File: src/rtl/instruction_fetch_unit_pkg.sv
// Shared fetch constants and helpers used by fetch, decode and instruction memory.
// Pure definitions: no latency, no flow control.
package legv8_fetch_pkg;
    localparam int unsigned    INSTR_W          = 32;
    localparam int unsigned    INSTR_BYTES      = 4;
    localparam int unsigned    WORD_ADDR_SHIFT  = 2;
    localparam logic [31:0]    DEFAULT_RESET_PC = 32'h0000_0000;

    typedef logic [INSTR_W-1:0] instr_t;

    function automatic logic [31:0] word_addr(input logic [31:0] byte_addr);
        return byte_addr >> WORD_ADDR_SHIFT;
    endfunction
endpackage

File: src/rtl/instruction_fetch_unit_if.sv
// Fetch-stage bus: instruction memory port on one side, decode port on the other.
// master = fetch unit, slave = memory/decode environment.
interface instruction_fetch_unit_if #(
    parameter int unsigned COUNT_W = 16
);
    import legv8_fetch_pkg::*;

    logic [31:0]        imem_address;
    instr_t             imem_instruction;
    logic               id_stall;
    logic               branch_taken;
    logic [31:0]        branch_target;
    instr_t             if_instruction;
    logic [31:0]        if_pc;
    logic               if_valid;
    logic [COUNT_W-1:0] fetch_count;

    modport master (
        output imem_address, if_instruction, if_pc, if_valid, fetch_count,
        input  imem_instruction, id_stall, branch_taken, branch_target
    );

    modport slave (
        input  imem_address, if_instruction, if_pc, if_valid, fetch_count,
        output imem_instruction, id_stall, branch_taken, branch_target
    );
endinterface

File: src/rtl/instruction_fetch_unit_sat_counter.sv
// Saturating up-counter with synchronous active-low clear.
// Increments on the edge after en=1; holds at all-ones.
module sat_counter #(
    parameter int unsigned WIDTH = 16
) (
    input  logic             clk,
    input  logic             clr_n,
    input  logic             en,
    output logic [WIDTH-1:0] count
);
    localparam logic [WIDTH-1:0] MAX = '1;

    always_ff @(posedge clk) begin
        if (!clr_n) begin
            count <= '0;
        end else if (en && (count != MAX)) begin
            count <= count + 1'b1;
        end
    end
endmodule

File: src/rtl/instruction_fetch_unit.sv
// PC generation and fetch control; instruction visible to decode 1 cycle after its address.
// id_stall re-presents the held PC so memory data stays stable; branch_taken overrides stall.
module instruction_fetch_unit
    import legv8_fetch_pkg::*;
#(
    parameter logic [31:0] RESET_PC = DEFAULT_RESET_PC,
    parameter int unsigned PC_STEP  = INSTR_BYTES,
    parameter int unsigned COUNT_W  = 16
) (
    input  logic                      clk,
    input  logic                      reset_n,
    instruction_fetch_unit_if.master  bus
);
    localparam logic [31:0] RESET_PC_ALIGNED = RESET_PC & ~32'h3;

    logic [31:0] fetch_pc;
    logic [31:0] resp_pc;
    logic        resp_valid;
    logic        count_en;

    // A stalled cycle re-reads the word decode is holding so the synchronous read stays put.
    always_comb begin
        if (!reset_n) begin
            bus.imem_address = word_addr(RESET_PC_ALIGNED);
        end else if (bus.id_stall && !bus.branch_taken) begin
            bus.imem_address = word_addr(resp_pc);
        end else begin
            bus.imem_address = word_addr(fetch_pc);
        end
    end

    always_ff @(posedge clk) begin
        if (!reset_n) begin
            fetch_pc   <= RESET_PC_ALIGNED;
            resp_pc    <= '0;
            resp_valid <= 1'b0;
        end else if (bus.branch_taken) begin
            fetch_pc   <= bus.branch_target & ~32'h3;
            resp_valid <= 1'b0;
        end else if (!bus.id_stall) begin
            resp_pc    <= fetch_pc;
            resp_valid <= 1'b1;
            fetch_pc   <= fetch_pc + 32'(PC_STEP);
        end
    end

    assign bus.if_pc          = resp_pc;
    assign bus.if_valid       = resp_valid;
    assign bus.if_instruction = bus.imem_instruction;

    assign count_en = resp_valid && !bus.id_stall && !bus.branch_taken;

    sat_counter #(
        .WIDTH (COUNT_W)
    ) u_fetch_count (
        .clk   (clk),
        .clr_n (reset_n),
        .en    (count_en),
        .count (bus.fetch_count)
    );
endmodule

File: src/flat_wrapper.sv
// flat-port wrapper written by rule: the top's interface ports become plain ports
module instruction_fetch_unit_flat import legv8_fetch_pkg::*;
#(
    parameter logic [31:0] RESET_PC = DEFAULT_RESET_PC,
    parameter int unsigned PC_STEP  = INSTR_BYTES,
    parameter int unsigned COUNT_W  = 16
)
  (clk, reset_n, bus_imem_address, bus_if_instruction, bus_if_pc, bus_if_valid, bus_fetch_count, bus_imem_instruction, bus_id_stall, bus_branch_taken, bus_branch_target);
  instruction_fetch_unit_if #(.COUNT_W(COUNT_W)) bus_i ();
  input  logic clk;
  input  logic reset_n;
  output wire logic [$bits(bus_i.imem_address)-1:0] bus_imem_address;
  output wire logic [$bits(bus_i.if_instruction)-1:0] bus_if_instruction;
  output wire logic [$bits(bus_i.if_pc)-1:0] bus_if_pc;
  output wire logic [$bits(bus_i.if_valid)-1:0] bus_if_valid;
  output wire logic [$bits(bus_i.fetch_count)-1:0] bus_fetch_count;
  input wire logic [$bits(bus_i.imem_instruction)-1:0] bus_imem_instruction;
  input wire logic [$bits(bus_i.id_stall)-1:0] bus_id_stall;
  input wire logic [$bits(bus_i.branch_taken)-1:0] bus_branch_taken;
  input wire logic [$bits(bus_i.branch_target)-1:0] bus_branch_target;
  assign bus_imem_address = bus_i.imem_address;
  assign bus_if_instruction = bus_i.if_instruction;
  assign bus_if_pc = bus_i.if_pc;
  assign bus_if_valid = bus_i.if_valid;
  assign bus_fetch_count = bus_i.fetch_count;
  assign bus_i.imem_instruction = bus_imem_instruction;
  assign bus_i.id_stall = bus_id_stall;
  assign bus_i.branch_taken = bus_branch_taken;
  assign bus_i.branch_target = bus_branch_target;
  instruction_fetch_unit #(.RESET_PC(RESET_PC), .PC_STEP(PC_STEP), .COUNT_W(COUNT_W)) u_core (.clk(clk), .reset_n(reset_n), .bus(bus_i));
endmodule
File: config.mk
export PLATFORM = ihp-sg13g2
export DESIGN_NAME = instruction_fetch_unit_flat
export DESIGN_NICKNAME = d
export VERILOG_FILES = /design/src/rtl/instruction_fetch_unit_pkg.sv /design/src/rtl/instruction_fetch_unit_if.sv /design/src/rtl/instruction_fetch_unit_sat_counter.sv /design/src/rtl/instruction_fetch_unit.sv /design/src/flat_wrapper.sv
export SDC_FILE = /design/constraint.sdc
export NUM_CORES = 1
export LEC_CHECK = 0
export ABC_AREA = 1
export BUFFER_PORTS_ARGS = -buffer_cell sg13g2_buf_2
export CAP_MARGIN = 30
export CORE_MARGIN = 20
export CORE_UTILIZATION = 55
export DETAILED_ROUTE_END_ITERATION = 10
export PLACE_DENSITY = 0.89
export SYNTH_ARGS = -nofsm -noshare
export SYNTH_HDL_FRONTEND = slang
export SYNTH_SLANG_ARGS = --single-unit
File: constraint.sdc
create_clock -name clk -period 5.8 [get_ports clk]
set_input_delay 0 -clock clk [delete_from_list [all_inputs] [get_ports clk]]
set_output_delay 0 -clock clk [all_outputs]
set_load 0.02 [all_outputs]
==> summary.md, run 1 <==
| Metric | Value |
|---|---|
| Pin count of the biggest net entering global routing | `17` |
| Number of distinct library cells after synthesis | `23` |
| Mapped Area | `7700 sq um` |
| Die height | `158 um` |
| Required time of the critical path | `between 6 and 7 ns` |
| Ratio of cells with drive above 1 in the final layout | `17.9%` |
| Area Growth Syn to Fin | `29.9%` |
| Number of max-cap violations | `0` |
| WHS Endpoint | `bus_if_instruction[17]` |
| Register area | `3770 sq um` |
| Tap Count | `0` |
| Most frequent cell after synthesis | `a21oi_1` |
| CP Buf/Inv Count | `1` |
| Die X | `158 um` |
| Clk buf depth | `2` |
| Die area | `between 20000 and 30000 sq um` |
| Vias in the first global route | `roughly 4400` |
| Core Rows | `30` |
| Fillers | `596` |
| CTS clk-pin slew, worst paths | `0.03 ns` |
| Flop and latch count out of synthesis | `77` |
| Top cell type's share of synthesized area | `49.0%` |
| Ant diodes | `0` |
| Clk root buf | `buf_4` |
| Top cells by count, synth | `89 x a21oi_1, 77 x dfrbpq_1, 69 x buf_1` |
| Setup crit start kind | `flip-flop` |
| Core area | `13400 sq um` |
| Final total power | `1.24 mW` |
| Initial antenna violation count | `0` |
| Initial Util | `a little under three fifths` |
| Final setup TNS | `0 ns` |
| Final-report hold violation count | `0` |
| Worst path cell trace | `nand2_1 -> nor3_2 -> nand4_1 -> nor3_1 -> nand4_1 -> nor3_1 -> nand4_1 -> nor3_1 -> nand3_1 -> nor3_2 -> nand3_1 -> nand3_1 -> a21oi_1 -> dlygate4sd3_1` |
| Nets@finish | `822` |
| Failing checks | `max-fanout violations` |
| CP max FO | `6` |
| WL/cell | `approximately 24 um` |
| F_max | `between 300 and 400 MHz` |
| Syn Inst Count | `539` |
| Slowest stage cell, crit path | `dlygate4sd3_1` |
| Vias per cell | `5.89` |
| Sequential share of the synthesized area | `49.0%` |
| Clock share of power | `between 20 and 30%` |
| Minimum clock period after layout | `2.73 ns` |
| Resized cells post-CTS | `0` |
| Worst setup EP type | `flip-flop` |
| First-pass GRT wire length | `approximately 28000 um` |
| Num CTS Buffers | `17` |
| CP top delay family | `simple AND/OR/NAND/NOR gates` |
| Ranking of synthesized cells by area | `dfrbpq_1 49%, a21oi_1 10%, o21ai_1 7.3%` |
| Hold Crit Depth | `0` |
| Critical path class | `flip-flop to flip-flop` |
| RSZ-0062 raised after global routing | `no` |
| Fin. max-slew vios | `0` |
| Pleak | `approximately 280 nW` |
| PD cells | `124 nW/um^2` |
| Slew headroom | `around nine tenths` |
| Switching Share | `18.8%` |
| DRC Markers | `0` |
| Final setup violation count | `0` |
| Post-route ant nets | `0` |
| DR vias | `4448` |
| Global Route Usage Sum | `under 10%` |
| Post-synth top area cell | `dfrbpq_1` |
| Net Sw Power | `0.233 mW` |
| CTS H-tree depth | `4` |
| Worst R2R End | `u_core.fetch_pc[26]$_SDFFE_PN0P_` |
| Sequential power share | `61.3%` |
| Setup Skew | `0.00518 ns` |
| Ys Warns | `1` |
| Hold_buf cts | `34` |
| R2R Path Start | `u_core.fetch_pc[3]$_SDFFE_PN0P_` |
| Initial DRC Count | `370` |
| Syn avg cell area | `14.3 sq um` |
| I/O pins | `about 180` |
| Comb power frac | `10.4%` |
| Cell Int Power | `1.01 mW` |
| CP max stage delay | `0.38 ns` |
| Footprint of the multi-input gates | `3080 sq um` |
| Hold path startpoint | `bus_imem_instruction[17]` |
| Routability Congestion | `between 0.5 and 0.6` |
| Grt ovf | `0` |
| Worst-Skew Late Latency | `0.33 ns` |
| Total clock sinks | `77` |
| Final period util | `47.1%` |
| Ys flop type | `dfrbpq_1` |
| IO buf count | `110` |
| Flop-to-flop setup slack | `3.07 ns` |
| Reg2reg path depth | `14` |
| DP HPWL | `13900 um` |
| CTS tree | `done` |
| Arrival @ worst endpoint | `approximately 3 ns` |
| Setup Fix Bufs, Post-CTS | `0` |
| Routed wire length | `18200 um` |
| Maximum VDD drop | `2310 uV` |
| Run status | `finished, violations left` |
| Hold WC Path Type | `input pin to output pin` |
| DRT Pass-1 Iters | `5` |
| Worst-margin pin slew | `0.291 ns` |
| Max-fanout violation count | `1` |
[per-stage QoR]
stage                     std cells  instance area, sq um  setup WS [ns]  hold WS (ns)  util (%)
after floorplan                 618                  8270           3.67        0.0914         -
after global placement          701                  9040           3.35     0.0000799      67.5
after detailed placement        701                  9040           3.22     0.0000799      67.5
after CTS                       755                 10000           3.10     0.0000799      74.7
after global routing            755                 10000           2.81      0.000239      74.7
final                           755                 10000           3.07     0.0000162      74.7
[kinds of logic (layout without fill, tap and decap cells)]
kind of cell           Yosys count  count (layout)  synth area share [%]
other                            2              81                 0.189
flip-flops                      77              77                  49.0
buffers and inverters          123             260                  10.8
AO/OA/AOI/OAI                  182             182                  22.3
AND/OR/NAND/NOR                153             153                  17.3
XOR/XNOR                         2               2                 0.377
[routing by layer]
layer	part of all wire (%)	global-route usage, %	wire length, um
Metal5	0.027	0	5
Metal4	4.0	0.259	730
Metal3	41	13.8	7400
Metal2	55	27.2	10100
[worst register-to-register path: cells and delay by family (launching register included)]
| kind | cells | stage delay [ns] |
|---|---|---|
| AOI/OAI and AO/OA | 1 | 0.07 |
| buffers and inverters | 1 | 0.38 |
| DFF | 1 | 0.24 |
| and+or+nand+nor | 12 | 1.93 |
[worst max path at each step]
stage / from / to / slack, ns / cells after the start
2_1_floorplan: u_core.fetch_pc[3]$_SDFFE_PN0P_ / u_core.fetch_pc[31]$_SDFFE_PN0P_ / 3.67 / 15
3_3_place_gp: u_core.fetch_pc[2]$_SDFFE_PN0P_ / u_core.fetch_pc[31]$_SDFFE_PN0P_ / 3.35 / 14
3_5_place_dp: u_core.fetch_pc[3]$_SDFFE_PN0P_ / u_core.fetch_pc[31]$_SDFFE_PN0P_ / 3.22 / 14
4_1_cts: u_core.fetch_pc[3]$_SDFFE_PN0P_ / u_core.fetch_pc[26]$_SDFFE_PN0P_ / 3.10 / 14
5_1_grt: u_core.fetch_pc[2]$_SDFFE_PN0P_ / u_core.fetch_pc[26]$_SDFFE_PN0P_ / 2.81 / 14
6_report: u_core.fetch_pc[3]$_SDFFE_PN0P_ / u_core.fetch_pc[26]$_SDFFE_PN0P_ / 3.07 / 14
[cell usage in the layout (no fill, tap or decap)]
| master | Yosys | layout |
|---|---|---|
| nand2b_1 | 2 | 2 |
| xnor2_1 | 1 | 1 |
| tiehi | 1 | 77 |
| a221oi_1 | 3 | 3 |
| nand4_1 | 8 | 8 |
| nand3_1 | 33 | 33 |
| and3_1 | 1 | 1 |
| a21oi_1 | 89 | 89 |
| inv_1 | 51 | 54 |
| nor3_1 | 21 | 21 |
| buf_8 | 2 | 16 |
| buf_2 | 1 | 110 |
| dlygate4sd3_1 | 0 | 34 |
| buf_1 | 69 | 45 |
| a22oi_1 | 28 | 28 |
| nand2_1 | 42 | 42 |
| nor2b_2 | 1 | 1 |
| dfrbpq_1 | 77 | 77 |
| nor2_1 | 29 | 29 |
| o21ai_1 | 62 | 62 |
| nor3_2 | 7 | 7 |
| buf_4 | 0 | 1 |
| xor2_1 | 1 | 1 |
| tielo | 1 | 4 |
| nor2b_1 | 9 | 9 |
[layout make-up]
| type | instances | share of cell area (%) |
|---|---|---|
| multi-input cells | 337 | 30.8 |
| inverters | 51 | 2.77 |
| flip-flops and latches | 77 | 37.7 |
| tie cells | 81 | 5.88 |
| clock buffers | 17 | 3.92 |
| clock inverters | 3 | 0.163 |
| repair buffers | 189 | 18.8 |
[sequential cells by signal, indices dropped and copies added (netlist names)]
signal and flops:
u_core.bus.if_pc 30, u_core.fetch_pc 30, u_core.u_fetch_count.count 16, u_core.bus.if_valid 1
[power by group through the flow]
stage | logic [mW] | registers (mW) | clock network [mW]
global placement | 0.108 | 0.765 | 0
finish | 0.129 | 0.760 | 0.351
floorplan | 0.0754 | 0.770 | 0
CTS | 0.127 | 0.759 | 0.357
detailed placement | 0.112 | 0.767 | 0
global route | 0.142 | 0.761 | 0.377
Power figures use the tool's default switching activity.
==> run 2: changes to the inputs <==
Settings changed: CORE_UTILIZATION 55 to 46, PLACE_DENSITY 0.89 to 0.8.
Clock period 5.8 ns to 2.5 ns, I/O delays scaled along.
==> summary.md, run 2 (synthesis results as in run 1) <==
| Metric | Value |
|---|---|
| Run status | `finished, violations left (unchanged)` |
| Failing checks | `max-fanout violations, negative setup slack (was max-fanout violations)` |
| Comb power frac | `10.7% (was 10.4%)` |
| Nets@finish | `862 (was 822)` |
| DR vias | `4528 (was 4448)` |
| Hold Crit Depth | `0 (unchanged)` |
| Global Route Usage Sum | `8.43% (was 9.92%)` |
| Reg2reg path depth | `16 (was 14)` |
| Die X | `169 um (was 158 um)` |
| Number of max-cap violations | `0 (unchanged)` |
| Setup Skew | `0.00660 ns (was 0.00518 ns)` |
| Footprint of the multi-input gates | `3100 sq um (was 3080 sq um)` |
| Die area | `28700 sq um (was 25100 sq um)` |
| Worst-Skew Late Latency | `0.34 ns (was 0.33 ns)` |
| Routed wire length | `18700 um (was 18200 um)` |
| F_max | `390 MHz (was 366 MHz)` |
| Critical path class | `flip-flop to flip-flop (unchanged)` |
| DRC Markers | `0 (unchanged)` |
| Slowest stage cell, crit path | `nand4_1 (was dlygate4sd3_1)` |
| CTS H-tree depth | `4 (unchanged)` |
| Hold Slack | `0.0000164 ns (was 0.0000162 ns)` |
| Initial Util | `47.8% (was 57.5%)` |
| Net Sw Power | `0.547 mW (was 0.233 mW)` |
| Total clock sinks | `77 (unchanged)` |
| Pin count of the biggest net entering global routing | `17 (unchanged)` |
| Final total power | `2.89 mW (was 1.24 mW)` |
| Pleak | `422 nW (was 280 nW)` |
| Num CTS Buffers | `17 (unchanged)` |
| Critical Path Most Common Cell | `nor3_2` |
| Worst-margin pin slew | `0.217 ns (was 0.291 ns)` |
| Vias per cell | `5.70 (was 5.89)` |
| Fillers | `826 (was 596)` |
| Worst path cell trace | `nand3_1 -> nor3_2 -> nand4_1 -> nor3_2 -> nand4_1 -> buf_2 -> nor3_2 -> nand4_1 -> nor3_2 -> nand4_1 -> buf_2 -> nor3_2 -> nand3_1 -> nand2_1 -> nand3_1 -> a21oi_1 (was nand2_1 -> nor3_2 -> nand4_1 -> nor3_1 -> nand4_1 -> nor3_1 -> nand4_1 -> nor3_1 -> nand3_1 -> nor3_2 -> nand3_1 -> nand3_1 -> a21oi_1 -> dlygate4sd3_1)` |
| Clock share of power | `28.3% (about the same)` |
| Area Growth Syn to Fin | `34.8% (was 29.9%)` |
| Setup crit start kind | `flip-flop (unchanged)` |
| Slew headroom | `91.4% (was 88.4%)` |
| Maximum VDD drop | `6380 uV (was 2310 uV)` |
| I/O pins | `181 (unchanged)` |
| Clk root buf | `buf_4 (unchanged)` |
| Final period util | `103% (was 47.1%)` |
| CP top delay family | `simple AND/OR/NAND/NOR gates (unchanged)` |
| Fin. max-slew vios | `0 (unchanged)` |
| RSZ-0062 raised after global routing | `yes (was no)` |
| Die height | `169 um (was 158 um)` |
| Sequential power share | `61.0% (was 61.3%)` |
| Commonest cells after routing, fill and taps aside | `112 x buf_2, 89 x a21oi_1, 77 x buf_1, 77 x tiehi, 74 x dfrbpq_1 (was 110 x buf_2, 89 x a21oi_1, 77 x dfrbpq_1, 77 x tiehi, 62 x o21ai_1)` |
| CP max stage delay | `0.25 ns (was 0.38 ns)` |
| Commonest non-fill, non-tap cell in the layout | `buf_2 (unchanged)` |
| Flop-to-flop setup slack | `-0.07 ns (was 3.07 ns)` |
| Switching Share | `18.9% (was 18.8%)` |
| Initial DRC Count | `237 (was 370)` |
| Clk buf depth | `2 (unchanged)` |
| Post-layout util | `64.5% (was 74.7%)` |
| Ant diodes | `0 (unchanged)` |
| Hold path startpoint | `bus_imem_instruction[3] (was bus_imem_instruction[17])` |
| R2R Path Start | `u_core.fetch_pc[3]$_SDFFE_PN0P_ (unchanged)` |
| Worst R2R End | `u_core.fetch_pc[30]$_SDFFE_PN0P_ (was u_core.fetch_pc[26]$_SDFFE_PN0P_)` |
| Final setup violation count | `3 (was 0)` |
| Hold WC Path Type | `input pin to output pin (unchanged)` |
| Final-report hold violation count | `0 (unchanged)` |
| Worst setup EP type | `flip-flop (unchanged)` |
| Vias in the first global route | `4238 (was 4369)` |
| Ratio of cells with drive above 1 in the final layout | `18.1% (was 17.9%)` |
| CTS clk-pin slew, worst paths | `0.03 ns (about the same)` |
| Required time of the critical path | `2.71 ns (was 6.01 ns)` |
| Fin worst setup slack | `-0.0666 ns (was 3.07 ns)` |
| Post-route ant nets | `0 (unchanged)` |
| First-pass GRT wire length | `27700 um (was 28500 um)` |
| WHS Endpoint | `bus_if_instruction[3] (was bus_if_instruction[17])` |
| Register area | `3780 sq um (was 3770 sq um)` |
| Minimum clock period after layout | `2.57 ns (was 2.73 ns)` |
| CP max FO | `4 (was 6)` |
| Initial antenna violation count | `0 (unchanged)` |
| DRT Pass-1 Iters | `4 (was 5)` |
| Cell Int Power | `2.35 mW (was 1.01 mW)` |
| Arrival @ worst endpoint | `2.78 ns (was 2.94 ns)` |
| Core Rows | `33 (was 30)` |
| WL/cell | `23.5 um (was 24.2 um)` |
| CP Buf/Inv Count | `2 (was 1)` |
| Routability Congestion | `0.547 (was 0.530)` |
| DP HPWL | `13800 um (was 13900 um)` |
| Grt ovf | `0 (unchanged)` |
| Tap Count | `0 (unchanged)` |
| Max-fanout violation count | `1 (unchanged)` |
| IO buf count | `110 (unchanged)` |
| CTS tree | `done (unchanged)` |
| Core area | `16100 sq um (was 13400 sq um)` |
| PD cells | `279 nW/um^2 (was 124 nW/um^2)` |
-- run 2: cell count changes in the layout (fill, tap and decap cells not counted), sizes merged --
| cell | change |
|---|---|
| dlygate4sd3 | +6 |
| buf | +34 |
-- run 2: repair_timing --
item	CTS	global route
pin swaps	1	16
endpoints found under the setup margin	4	8
hold buffers	40	0
setup buffers	2	29
cloned	0	0
endpoints found under the hold margin	33	0
gates resized for setup	0	7
-- run 2: area by class of cell --
type	count	area share [%]
clock buffers	17	3.77
clock inverters	3	0.157
inverters	51	2.69
multi-input cells	337	29.9
flip-flops and latches	77	36.4
tie cells	81	5.66
repair buffers	229	21.5
-- run 2: routing by layer --
layer	GRT usage, %	up-vias	wire (um)	part of all wire [%]
Metal5	0	-	0	0
Metal4	0.112	0	708	3.8
Metal3	13.1	151	8200	44
Metal2	21.6	2070	9770	52
Metal1	-	2307	-	-
-- run 2: worst max path at each step --
| stage | from | end | slack [ns] | depth (start not counted) |
|---|---|---|---|---|
| after global routing | u_core.fetch_pc[3]$_SDFFE_PN0P_ | u_core.fetch_pc[30]$_SDFFE_PN0P_ | -0.18 | 16 |
| after detailed placement | u_core.fetch_pc[3]$_SDFFE_PN0P_ | u_core.fetch_pc[31]$_SDFFE_PN0P_ | -0.04 | 14 |
| after floorplan | u_core.fetch_pc[3]$_SDFFE_PN0P_ | u_core.fetch_pc[31]$_SDFFE_PN0P_ | 0.37 | 15 |
| after CTS | u_core.fetch_pc[3]$_SDFFE_PN0P_ | u_core.fetch_pc[31]$_SDFFE_PN0P_ | 0.008 | 15 |
| final | u_core.fetch_pc[3]$_SDFFE_PN0P_ | u_core.fetch_pc[30]$_SDFFE_PN0P_ | -0.07 | 16 |
| after global placement | u_core.fetch_pc[2]$_SDFFE_PN0P_ | u_core.fetch_pc[31]$_SDFFE_PN0P_ | 0.12 | 14 |
-- run 2: per-stage QoR --
step | TNS (ns) | cells | instance area, sq um | setup slack [ns]
after global routing | -0.617 | 795 | 10400 | -0.183
after detailed placement | -0.0642 | 704 | 9060 | -0.0422
after global placement | 0 | 704 | 9060 | 0.118
after CTS | 0 | 766 | 10100 | 0.00822
after floorplan | 0 | 618 | 8270 | 0.367
final | -0.127 | 795 | 10400 | -0.0666
-- run 2: power groups by stage --
stage | sequential, mW | combinational, mW | clock [mW]
2_1_floorplan | 1.79 | 0.175 | 0
3_3_place_gp | 1.78 | 0.257 | 0
3_5_place_dp | 1.78 | 0.261 | 0
4_1_cts | 1.76 | 0.302 | 0.836
5_1_grt | 1.77 | 0.339 | 0.881
6_report | 1.76 | 0.310 | 0.819
-- run 2: worst reg2reg max path, stage delays in order (launching register included) --
cell and delay [ns]:
dfrbpq_2 0.19, nand3_1 0.17, nor3_2 0.16, nand4_1 0.21
nor3_2 0.14, nand4_1 0.13, buf_2 0.12, nor3_2 0.13
nand4_1 0.25, nor3_2 0.17, nand4_1 0.14, buf_2 0.12
nor3_2 0.14, nand3_1 0.14, nand2_1 0.06, nand3_1 0.10
a21oi_1 0.08
